===== src/rtl/falafel_client_arbiter.sv =====
// falafel_client_arbiter: N-client front end for falafel_core.
// Two independent round-robin arbiters merge client alloc and free requests
// into single-entry show-ahead slots that the core pops like FIFOs. The
// issuing client of each granted alloc is queued in an in-order tag FIFO.
// Each core response is routed back to the client at the head of that FIFO
// and held until that client accepts it.
module falafel_client_arbiter #(
  parameter int unsigned NUM_CLIENTS = 4,
  parameter int unsigned DATA_W      = 64,
  parameter int unsigned TAG_DEPTH   = 8
) (
  input  logic                          clk_i,
  input  logic                          rst_i,
  // client request side
  input  logic [NUM_CLIENTS-1:0]        cli_req_val_i,
  input  logic [NUM_CLIENTS-1:0]        cli_req_is_free_i,
  input  logic [NUM_CLIENTS*DATA_W-1:0] cli_req_data_i,
  output logic [NUM_CLIENTS-1:0]        cli_req_rdy_o,
  // client response side
  output logic [NUM_CLIENTS-1:0]        cli_rsp_val_o,
  output logic [DATA_W-1:0]             cli_rsp_data_o,
  input  logic [NUM_CLIENTS-1:0]        cli_rsp_rdy_i,
  // core alloc fifo interface
  output logic                          alloc_fifo_empty_o,
  input  logic                          alloc_fifo_read_i,
  output logic [DATA_W-1:0]             alloc_fifo_dout_o,
  // core free fifo interface
  output logic                          free_fifo_empty_o,
  input  logic                          free_fifo_read_i,
  output logic [DATA_W-1:0]             free_fifo_dout_o,
  // core response fifo interface
  output logic                          resp_fifo_full_o,
  input  logic                          resp_fifo_write_i,
  input  logic [DATA_W-1:0]             resp_fifo_din_i
);

  localparam int unsigned TAG_W = $clog2(NUM_CLIENTS);
  localparam int unsigned PTR_W = $clog2(TAG_DEPTH);
  localparam int unsigned CNT_W = PTR_W + 1;

  // Round-robin pick: first candidate at or after ptr, wrapping.
  // Returns {found, winner index}.
  function automatic logic [TAG_W:0] rr_pick(input logic [NUM_CLIENTS-1:0] cand,
                                             input logic [TAG_W-1:0]       ptr);
    logic             found;
    logic [TAG_W-1:0] win;
    logic [TAG_W-1:0] sel;
    int unsigned      idx;
    found = 1'b0;
    win   = '0;
    for (int unsigned k = 0; k < NUM_CLIENTS; k++) begin
      idx = int'(ptr) + k;
      if (idx >= NUM_CLIENTS) idx = idx - NUM_CLIENTS;
      sel = TAG_W'(idx);
      if (!found && cand[sel]) begin
        found = 1'b1;
        win   = sel;
      end
    end
    return {found, win};
  endfunction

  // Pointer following a winner, modulo NUM_CLIENTS.
  function automatic logic [TAG_W-1:0] rr_next(input logic [TAG_W-1:0] win);
    if (win == TAG_W'(NUM_CLIENTS - 1)) return '0;
    return win + 1'b1;
  endfunction

  // ---------------------------------------------------------------------
  // State
  // ---------------------------------------------------------------------
  logic                alloc_valid_q, alloc_valid_d;
  logic [DATA_W-1:0]   alloc_data_q,  alloc_data_d;
  logic                free_valid_q,  free_valid_d;
  logic [DATA_W-1:0]   free_data_q,   free_data_d;
  logic [TAG_W-1:0]    alloc_rr_q,    alloc_rr_d;
  logic [TAG_W-1:0]    free_rr_q,     free_rr_d;

  logic [TAG_W-1:0]    tag_mem_q [TAG_DEPTH];
  logic [TAG_W-1:0]    tag_mem_d [TAG_DEPTH];
  logic [PTR_W-1:0]    tag_wr_q,  tag_wr_d;
  logic [PTR_W-1:0]    tag_rd_q,  tag_rd_d;
  logic [CNT_W-1:0]    tag_cnt_q, tag_cnt_d;

  logic [NUM_CLIENTS-1:0] rsp_val_q,  rsp_val_d;
  logic [DATA_W-1:0]      rsp_data_q, rsp_data_d;

  // ---------------------------------------------------------------------
  // Combinational control
  // ---------------------------------------------------------------------
  logic [DATA_W-1:0]      req_data [NUM_CLIENTS];
  logic [NUM_CLIENTS-1:0] alloc_cand, free_cand;
  logic [TAG_W:0]         alloc_pick, free_pick;
  logic [TAG_W-1:0]       alloc_win,  free_win;
  logic                   alloc_found, free_found;
  logic                   alloc_open,  free_open;
  logic                   alloc_grant, free_grant;
  logic                   tag_full, tag_empty;
  logic                   rsp_hold, rsp_accept, rsp_done;

  for (genvar g = 0; g < NUM_CLIENTS; g++) begin : g_unpack
    assign req_data[g] = cli_req_data_i[g*DATA_W +: DATA_W];
  end

  assign tag_full   = (tag_cnt_q == CNT_W'(TAG_DEPTH));
  assign tag_empty  = (tag_cnt_q == '0);
  assign rsp_hold   = |rsp_val_q;
  assign rsp_accept = resp_fifo_write_i && !resp_fifo_full_o;
  assign rsp_done   = |(rsp_val_q & cli_rsp_rdy_i);

  // Arbitration for both request types and the resulting per-client accepts.
  always_comb begin
    alloc_cand    = cli_req_val_i & ~cli_req_is_free_i;
    free_cand     = cli_req_val_i &  cli_req_is_free_i;
    alloc_pick    = rr_pick(alloc_cand, alloc_rr_q);
    free_pick     = rr_pick(free_cand,  free_rr_q);
    alloc_found   = alloc_pick[TAG_W];
    alloc_win     = alloc_pick[TAG_W-1:0];
    free_found    = free_pick[TAG_W];
    free_win      = free_pick[TAG_W-1:0];
    alloc_open    = !alloc_valid_q || alloc_fifo_read_i;
    free_open     = !free_valid_q  || free_fifo_read_i;
    alloc_grant   = alloc_found && alloc_open && !tag_full;
    free_grant    = free_found  && free_open;
    cli_req_rdy_o = '0;
    if (alloc_grant) cli_req_rdy_o[alloc_win] = 1'b1;
    if (free_grant)  cli_req_rdy_o[free_win]  = 1'b1;
  end

  // Slot and round-robin pointer updates; a grant on a popped slot refills it.
  always_comb begin
    alloc_valid_d = alloc_valid_q;
    alloc_data_d  = alloc_data_q;
    free_valid_d  = free_valid_q;
    free_data_d   = free_data_q;
    alloc_rr_d    = alloc_rr_q;
    free_rr_d     = free_rr_q;
    if (alloc_grant) begin
      alloc_valid_d = 1'b1;
      alloc_data_d  = req_data[alloc_win];
      alloc_rr_d    = rr_next(alloc_win);
    end else if (alloc_fifo_read_i) begin
      alloc_valid_d = 1'b0;
    end
    if (free_grant) begin
      free_valid_d = 1'b1;
      free_data_d  = req_data[free_win];
      free_rr_d    = rr_next(free_win);
    end else if (free_fifo_read_i) begin
      free_valid_d = 1'b0;
    end
  end

  // Tag FIFO: push the alloc winner, pop when the core response is accepted.
  always_comb begin
    tag_mem_d = tag_mem_q;
    tag_wr_d  = tag_wr_q;
    tag_rd_d  = tag_rd_q;
    tag_cnt_d = tag_cnt_q;
    if (alloc_grant) begin
      tag_mem_d[tag_wr_q] = alloc_win;
      tag_wr_d            = tag_wr_q + 1'b1;
    end
    if (rsp_accept) tag_rd_d = tag_rd_q + 1'b1;
    case ({alloc_grant, rsp_accept})
      2'b10:   tag_cnt_d = tag_cnt_q + 1'b1;
      2'b01:   tag_cnt_d = tag_cnt_q - 1'b1;
      default: tag_cnt_d = tag_cnt_q;
    endcase
  end

  // Response hold: load on accepted write, release after the target handshake.
  always_comb begin
    rsp_val_d  = rsp_val_q;
    rsp_data_d = rsp_data_q;
    if (rsp_accept) begin
      rsp_data_d = resp_fifo_din_i;
      for (int unsigned k = 0; k < NUM_CLIENTS; k++) begin
        rsp_val_d[k] = (tag_mem_q[tag_rd_q] == TAG_W'(k));
      end
    end else if (rsp_done) begin
      rsp_val_d = '0;
    end
  end

  // State registers with asynchronous reset.
  always_ff @(posedge clk_i or posedge rst_i) begin
    if (rst_i) begin
      alloc_valid_q <= 1'b0;
      alloc_data_q  <= '0;
      free_valid_q  <= 1'b0;
      free_data_q   <= '0;
      alloc_rr_q    <= '0;
      free_rr_q     <= '0;
      for (int unsigned k = 0; k < TAG_DEPTH; k++) tag_mem_q[k] <= '0;
      tag_wr_q      <= '0;
      tag_rd_q      <= '0;
      tag_cnt_q     <= '0;
      rsp_val_q     <= '0;
      rsp_data_q    <= '0;
    end else begin
      alloc_valid_q <= alloc_valid_d;
      alloc_data_q  <= alloc_data_d;
      free_valid_q  <= free_valid_d;
      free_data_q   <= free_data_d;
      alloc_rr_q    <= alloc_rr_d;
      free_rr_q     <= free_rr_d;
      tag_mem_q     <= tag_mem_d;
      tag_wr_q      <= tag_wr_d;
      tag_rd_q      <= tag_rd_d;
      tag_cnt_q     <= tag_cnt_d;
      rsp_val_q     <= rsp_val_d;
      rsp_data_q    <= rsp_data_d;
    end
  end

  assign alloc_fifo_empty_o = !alloc_valid_q;
  assign alloc_fifo_dout_o  = alloc_data_q;
  assign free_fifo_empty_o  = !free_valid_q;
  assign free_fifo_dout_o   = free_data_q;
  assign resp_fifo_full_o   = rsp_hold || tag_empty;
  assign cli_rsp_val_o      = rsp_val_q;
  assign cli_rsp_data_o     = rsp_data_q;

endmodule

===== config.mk =====
export PLATFORM = asap7
export DESIGN_NAME = falafel_client_arbiter
export DESIGN_NICKNAME = d
export VERILOG_FILES = /design/src/rtl/falafel_client_arbiter.sv
export SDC_FILE = /design/constraint.sdc
export NUM_CORES = 1
export LEC_CHECK = 0
export BUFFER_PORTS_ARGS = -buffer_cell BUFx3_ASAP7_75t_R
export CAP_MARGIN = 20
export CORE_UTILIZATION = 48
export CORNER = TC
export CTS_CLUSTER_DIAMETER = 5
export DETAILED_ROUTE_END_ITERATION = 8
export HOLD_SLACK_MARGIN = 3.0
export PLACE_DENSITY = 0.79
export SLEW_MARGIN = 20
export SYNTH_ARGS = -nofsm -noshare
export SYNTH_HDL_FRONTEND = slang
export SYNTH_SLANG_ARGS = --single-unit

===== constraint.sdc =====
# times in ps, capacitances in fF
create_clock -name clk_i -period 760 [get_ports clk_i]
set_input_delay 190 -clock clk_i [delete_from_list [all_inputs] [get_ports clk_i]]
set_output_delay 190 -clock clk_i [all_outputs]
set_load 2 [all_outputs]

==> results of run 1 <==
-- layer usage --
metal,global-route usage (%),up-vias
M1,-,6953
M2,34.21,10430
M3,29.62,2429
M4,8.108,408
M5,4.835,6
M6,0,4
M7,0.1794,-
-- cell families after synthesis --
logic type / Yosys count / share of synthesized area, %
adders and majority gates: 1 / 0.09548
and+or+nand+nor: 334 / 14.23
xor gates and xnor gates: 10 / 0.7502
DFF: 228 / 40.43
other: 1 / 0.02046
buffers and inverters: 396 / 10.53
AOI/OAI and AO/OA: 647 / 33.95
-- synth_stat cells --
cell / n / area (um2)
TIEHIx1: 1 / 0.04374
INVx1: 228 / 9.973
AOI22x1: 1 / 0.1458
XOR2x2: 1 / 0.1604
NOR2x1: 17 / 1.487
AO21x1: 274 / 23.97
NAND3x1: 1 / 0.1604
AO221x1: 196 / 28.58
AND2x2: 74 / 6.474
OR4x1: 4 / 0.4082
OA221x2: 2 / 0.4666
OAI21x1: 3 / 0.3499
XNOR2x2: 9 / 1.443
DFFASRHQNx1: 228 / 86.43
AND4x1: 69 / 7.042
BUFx6f: 4 / 0.5832
BUFx2: 164 / 11.96
FAx1: 1 / 0.2041
OA21x2: 76 / 7.757
OR2x2: 65 / 5.686
OA22x2: 1 / 0.1458
AOI21x1: 4 / 0.4666
AO22x1: 6 / 0.7873
NAND2x1: 27 / 2.362
AO32x1: 8 / 0.9331
AND3x1: 68 / 5.949
AND2x4: 1 / 0.1458
OR3x1: 8 / 0.6998
OA211x2: 74 / 8.631
OA33x2: 1 / 0.1458
AOI221x1: 1 / 0.2041
-- stage by stage --
stage	power [mW]	hold WS (ps)	utilization, %
after floorplan	1.421	67.66	-
after global placement	1.747	60.45	60.62
after detailed placement	1.760	62.73	60.62
after CTS	2.158	62.46	63.07
after global routing	2.231	64.42	63.23
final	2.165	62.63	63.23
-- worst max-delay path: cells and delay by family (launching register included) --
family / cells / cell delay (ps)
AOI/OAI and AO/OA: 3 / 128
buffers and inverters: 2 / 60
DFF: 1 / 102
and+or+nand+nor: 2 / 80
-- area by class of cell --
type / count / area, um2 / share of cell area [%]
clock buffer: 53 / 9.083 / 3.281
clock inverter: 16 / 1.633 / 0.5898
inverter: 228 / 10.05 / 3.628
multi-input combinational: 992 / 104.8 / 37.87
sequential: 228 / 86.43 / 31.22
tap: 154 / 4.491 / 1.622
tie: 228 / 9.973 / 3.602
timing repair buffer: 567 / 50.36 / 18.19
-- state kept, by name, summed over array words and instances (netlist names) --
name / count
tag_cnt_q: 4
tag_wr_q: 3
free_valid_q: 1
cli_rsp_data_o: 64
free_fifo_dout_o: 64
tag_mem_q: 16
alloc_rr_q: 2
alloc_fifo_dout_o: 64
cli_rsp_val_o: 4
tag_rd_q: 3
free_rr_q: 2
alloc_valid_q: 1
-- power groups by stage --
stage | Clock [mW] | Combinational [mW] | Sequential [mW]
6_report | 0.400 | 1.12 | 0.649
5_1_grt | 0.417 | 1.16 | 0.656
4_1_cts | 0.401 | 1.11 | 0.649
3_5_place_dp | 0 | 1.10 | 0.655
3_3_place_gp | 0 | 1.09 | 0.653
2_1_floorplan | 0 | 0.781 | 0.639
-- path summary, 6_finish.rpt --
check | startpoint | endpoint | slack (ps) | depth (start not counted)
setup / recovery | alloc_rr_q[1]$_DFFE_PP0P_ | cli_req_rdy_o[0] | 91 | 7
hold / removal | alloc_valid_q$_DFFE_PP0P_ | alloc_valid_q$_DFFE_PP0P_ | 63 | 1
setup reg to reg | alloc_rr_q[1]$_DFFE_PP0P_ | alloc_fifo_dout_o[59]$_DFFE_PP0P_ | 202 | 8
hold reg to reg | alloc_valid_q$_DFFE_PP0P_ | alloc_valid_q$_DFFE_PP0P_ | 63 | 1
max in group asynchronous | rst_i | free_fifo_dout_o[26]$_DFFE_PP0P_ | 477 | 3
min in group asynchronous | rst_i | cli_rsp_data_o[46]$_DFFE_PP0P_ | 109 | 2
-- layout by cell type, fill, tap and decap left out, drive strengths merged --
master and count:
AND2 75, CKINVDC 1, AO221 196, AOI22 1
BUF 620, OA33 1, XNOR2 9, OR4 4
OA211 74, INV 243, AO32 8, OA221 2
NAND2 27, OR2 65, NAND3 1, AND4 69
AND3 68, TIEHI 228, FA 1, AOI221 1
OAI21 3, XOR2 1, OR3 8, NOR2 17
OA21 76, OA22 1, AO22 6, DFFASRHQN 228
AO21 274, AOI21 4
==> impl_metrics.json, run 1 <==
{
  "outcome": "finished, final reports clean",
  "ir_drop_uv": 4468,
  "worstHoldPathType": "flop to flop",
  "crit_required_ps": 570,
  "wl_per_cell_um": 2.900,
  "cp-start-kind": "flop",
  "cpPeakStageDelay_ps": 102,
  "core_area_um2": 437.8,
  "power_frac_clock_pct": 18.5,
  "dpl-instance-area_um2": 265.4,
  "internal_power_mw": 1.368,
  "synth.cell_area_um2": 213.8,
  "m4WireLength_um": 1501,
  "ys_seq_area_share_pct": 40.43,
  "top_layer_used": "M7",
  "skew_ps": 8.212,
  "cts_buffers": 39,
  "gp_congestion": 0.5957,
  "pin_count": 540,
  "drc": 0,
  "period_needed_ps": 669.0,
  "fin_crit_sh_pct": 88.02,
  "cts.path.max_buffers": 3,
  "die_w_um": 23.10,
  "pre_cts_ws_ps": 111.0,
  "clk_pin_slew_ps": 15,
  "slowest_stage": "DFFASRHQNx1",
  "numPortBuffers": 539,
  "cpMostUsedCell": "BUFx3",
  "track_usage_pct": 15.56,
  "syn_area_per_cell_um2": 0.1322,
  "cts_resized": 0,
  "insertion_delay_ps": 102,
  "dieHeight_um": 23.10,
  "synthDistinctLibCells": 31,
  "syn_to_final_growth_pct": 29.50,
  "cts_sinks": 228,
  "ant_nets": 0,
  "grt_max_degree": 129,
  "tightest_slew_ps": 273.3,
  "drtIter0Drc": 824,
  "dp_hpwl_um": 4990,
  "row_count": 77,
  "worst-setup-path-type": "flop to output port",
  "firstDrtPassIters": 5,
  "sequentialPowerShare_pct": 30.0,
  "layoutNonFillerInstCount": 2466,
  "arrival_ps": 479,
  "ys_warn_count": 1,
  "wl_m3_um": 3202,
  "setup_viol": 0,
  "worst_slack_ps": 91.01,
  "cts_max_level": 2,
  "hold_viol_final": 0,
  "crit_path_end_kind": "output port",
  "grt_remaining_overflow": 0,
  "dieArea_um2": 533.8,
  "path_cells": "OR2x2, AO21x1, OA33x2, NAND2x1, BUFx3, AO32x1, BUFx3",
  "drv_cap": 0,
  "cp_max_fo": 29,
  "max_freq_mhz": 1495,
  "post_route_cells_drive_above_1_share_pct": 40.83,
  "cts_setup_buffers": 0,
  "fillers": 2299,
  "fin_nets": 2622,
  "postLayoutCellArea_um2": 276.9,
  "clock-root-buffer": "BUFx4",
  "wl_um": 7152,
  "via_per_inst": 8.204,
  "setup_tns_ps": 0,
  "switching_share_pct": 36.79,
  "leakage_nw": 201.8,
  "relSlewSlack_pct": 14.58,
  "grt_pass1_wl_um": 10440,
  "dp_cells": 2394,
  "p_per_area_nw_per_um2": 7820,
  "grt_pass1_vias": 18170,
  "combPwrFrac_pct": 51.6,
  "finalMaxSlewViolations": 0,
  "synth-seq-cells": 228,
  "cts_hold_buf": 0,
  "postSynthCellCount": 1617,
  "diodes": 0,
  "grt_setup_unrepaired": "no",
  "m2_length_um": 2039,
  "cts_tree": "built",
  "p_sw_mw": 0.7966,
  "start_util_pct": 48.83,
  "vias": 20230
}
Power figures use the tool's default switching activity.
==> run 2: changes to the inputs <==
- CORE_MARGIN: default -> 2.5
- CORE_UTILIZATION: 48 -> 53
- PLACE_DENSITY: 0.79 -> 0.83
- clock period: 760 -> 720 ps (I/O delays scaled with it)
==> impl_metrics.json, run 2 (synthesis gave the netlist of run 1 again) <==
{
  "post_route_cells_drive_above_1_share_pct": 40.88,
  "cts_buffers": 40,
  "final_common_cell": "BUFx3",
  "grt_remaining_overflow": 0,
  "relSlewSlack_pct": 20.36,
  "track_usage_pct": 14.72,
  "outcome": "finished, final reports clean",
  "dieHeight_um": 25.08,
  "p_per_area_nw_per_um2": 8289,
  "grt_setup_unrepaired": "no",
  "setup_tns_ps": 0,
  "dieArea_um2": 629.2,
  "dp_cells": 2389,
  "drv_cap": 0,
  "diodes": 0,
  "numPortBuffers": 539,
  "hold_viol_final": 0,
  "pin_count": 540,
  "cp-start-kind": "input port",
  "switching_share_pct": 36.96,
  "cp_max_fo": 25,
  "sequentialPowerShare_pct": 29.6,
  "wl_per_cell_um": 3.302,
  "arrival_ps": 403,
  "worst-setup-path-type": "input port to output port",
  "power_frac_clock_pct": 17.9,
  "clock-root-buffer": "BUFx4",
  "tightest_slew_ps": 254.9,
  "row_count": 73,
  "p_sw_mw": 0.8493,
  "finalMaxSlewViolations": 0,
  "cts_sinks": 228,
  "combPwrFrac_pct": 52.5,
  "skew_ps": 8.440,
  "fin_nets": 2628,
  "ant_nets": 0,
  "cts.path.max_buffers": 3,
  "firstDrtPassIters": 5,
  "insertion_delay_ps": 98,
  "hold_slack_ps": 62.33,
  "dp_hpwl_um": 5846,
  "layoutNonFillerInstCount": 2460,
  "grt_pass1_vias": 17900,
  "setup_viol": 0,
  "finalPower_mw": 2.298,
  "crit_path_end_kind": "output port",
  "cts_hold_buf": 0,
  "ir_drop_uv": 3569,
  "period_needed_ps": 582.6,
  "drtIter0Drc": 897,
  "via_per_inst": 8.346,
  "cts_setup_buffers": 0,
  "mostFrequentLayoutCells": "BUFx3, AO21x1, DFFASRHQNx1, TIEHIx1, INVx1",
  "cts_tree": "built",
  "gp_congestion": 0.6090,
  "grt_max_degree": 90,
  "worstHoldPathType": "flop to flop",
  "crit_required_ps": 540,
  "fin_crit_sh_pct": 80.92,
  "cts_resized": 0,
  "drc": 0,
  "fillers": 2036,
  "grt_pass1_wl_um": 11610,
  "internal_power_mw": 1.449,
  "wl_um": 8124,
  "core_area_um2": 394.9,
  "max_freq_mhz": 1716,
  "cts_max_level": 2,
  "vias": 20530,
  "clk_pin_slew_ps": 15,
  "start_util_pct": 54.14,
  "syn_to_final_growth_pct": 29.68,
  "final_util_pct": 70.21,
  "die_w_um": 25.08,
  "leakage_nw": 204.2
}
run 2: cell types whose count changed in the layout (fill, tap and decap cells not counted), moves of 2 or more:
cell     delta
BUFx24      -2
BUFx16f     +5
BUFx3       +2
INVx5       -2
BUFx10      +2
run 2: metal layers:
layer	GRT usage [%]	part of all wire, %	wire length [um]
M3	25.49	41	3328
M7	0	0.037	3
M4	12.43	25	2015
M2	28.43	26	2087
M5	7.217	8.4	684
M6	0	0.049	4
run 2: final timing paths:
check,from,to,slack (ps),cells past startpoint
setup / recovery,cli_req_is_free_i[3],cli_req_rdy_o[2],137,8
hold / removal,alloc_valid_q$_DFFE_PP0P_,alloc_valid_q$_DFFE_PP0P_,62,1
setup reg to reg,free_rr_q[1]$_DFFE_PP0P_,free_fifo_dout_o[40]$_DFFE_PP0P_,287,7
hold reg to reg,alloc_valid_q$_DFFE_PP0P_,alloc_valid_q$_DFFE_PP0P_,62,1
max in group asynchronous,rst_i,cli_rsp_data_o[13]$_DFFE_PP0P_,434,3
min in group asynchronous,rst_i,cli_rsp_data_o[35]$_DFFE_PP0P_,87,2
run 2: metrics by stage:
step                setup WS (ps)  cell area [um2]
floorplan                   139.2            223.7
detailed placement          139.0            265.5
CTS                         138.2            275.6
global placement            144.8            265.5
global route                131.2            277.2
finish                      137.4            277.2
run 2: final cells by class:
class	count	area (um2)	area share, %
clock buffer	54	9.156	3.303
clock inverter	12	0.9769	0.3524
inverter	228	10.05	3.623
multi-input combinational	992	104.8	37.82
sequential	228	86.43	31.18
tap	146	4.257	1.536
tie	228	9.973	3.597
timing repair buffer	572	51.55	18.60
run 2: critical path, stage by stage:
cell     delay (ps)
BUFx3            17
INVx1            17
NAND2x1          17
BUFx3            39
AOI22x1          28
AND2x2           41
AO32x1           37
BUFx3            22
run 2: power by group through the flow:
| stage | registers, mW | clock network (mW) | logic [mW] |
|---|---|---|---|
| floorplan | 0.675 | 0 | 0.824 |
| global placement | 0.686 | 0 | 1.18 |
| global route | 0.690 | 0.427 | 1.25 |
| detailed placement | 0.689 | 0 | 1.19 |
| CTS | 0.681 | 0.411 | 1.19 |
| finish | 0.681 | 0.411 | 1.21 |
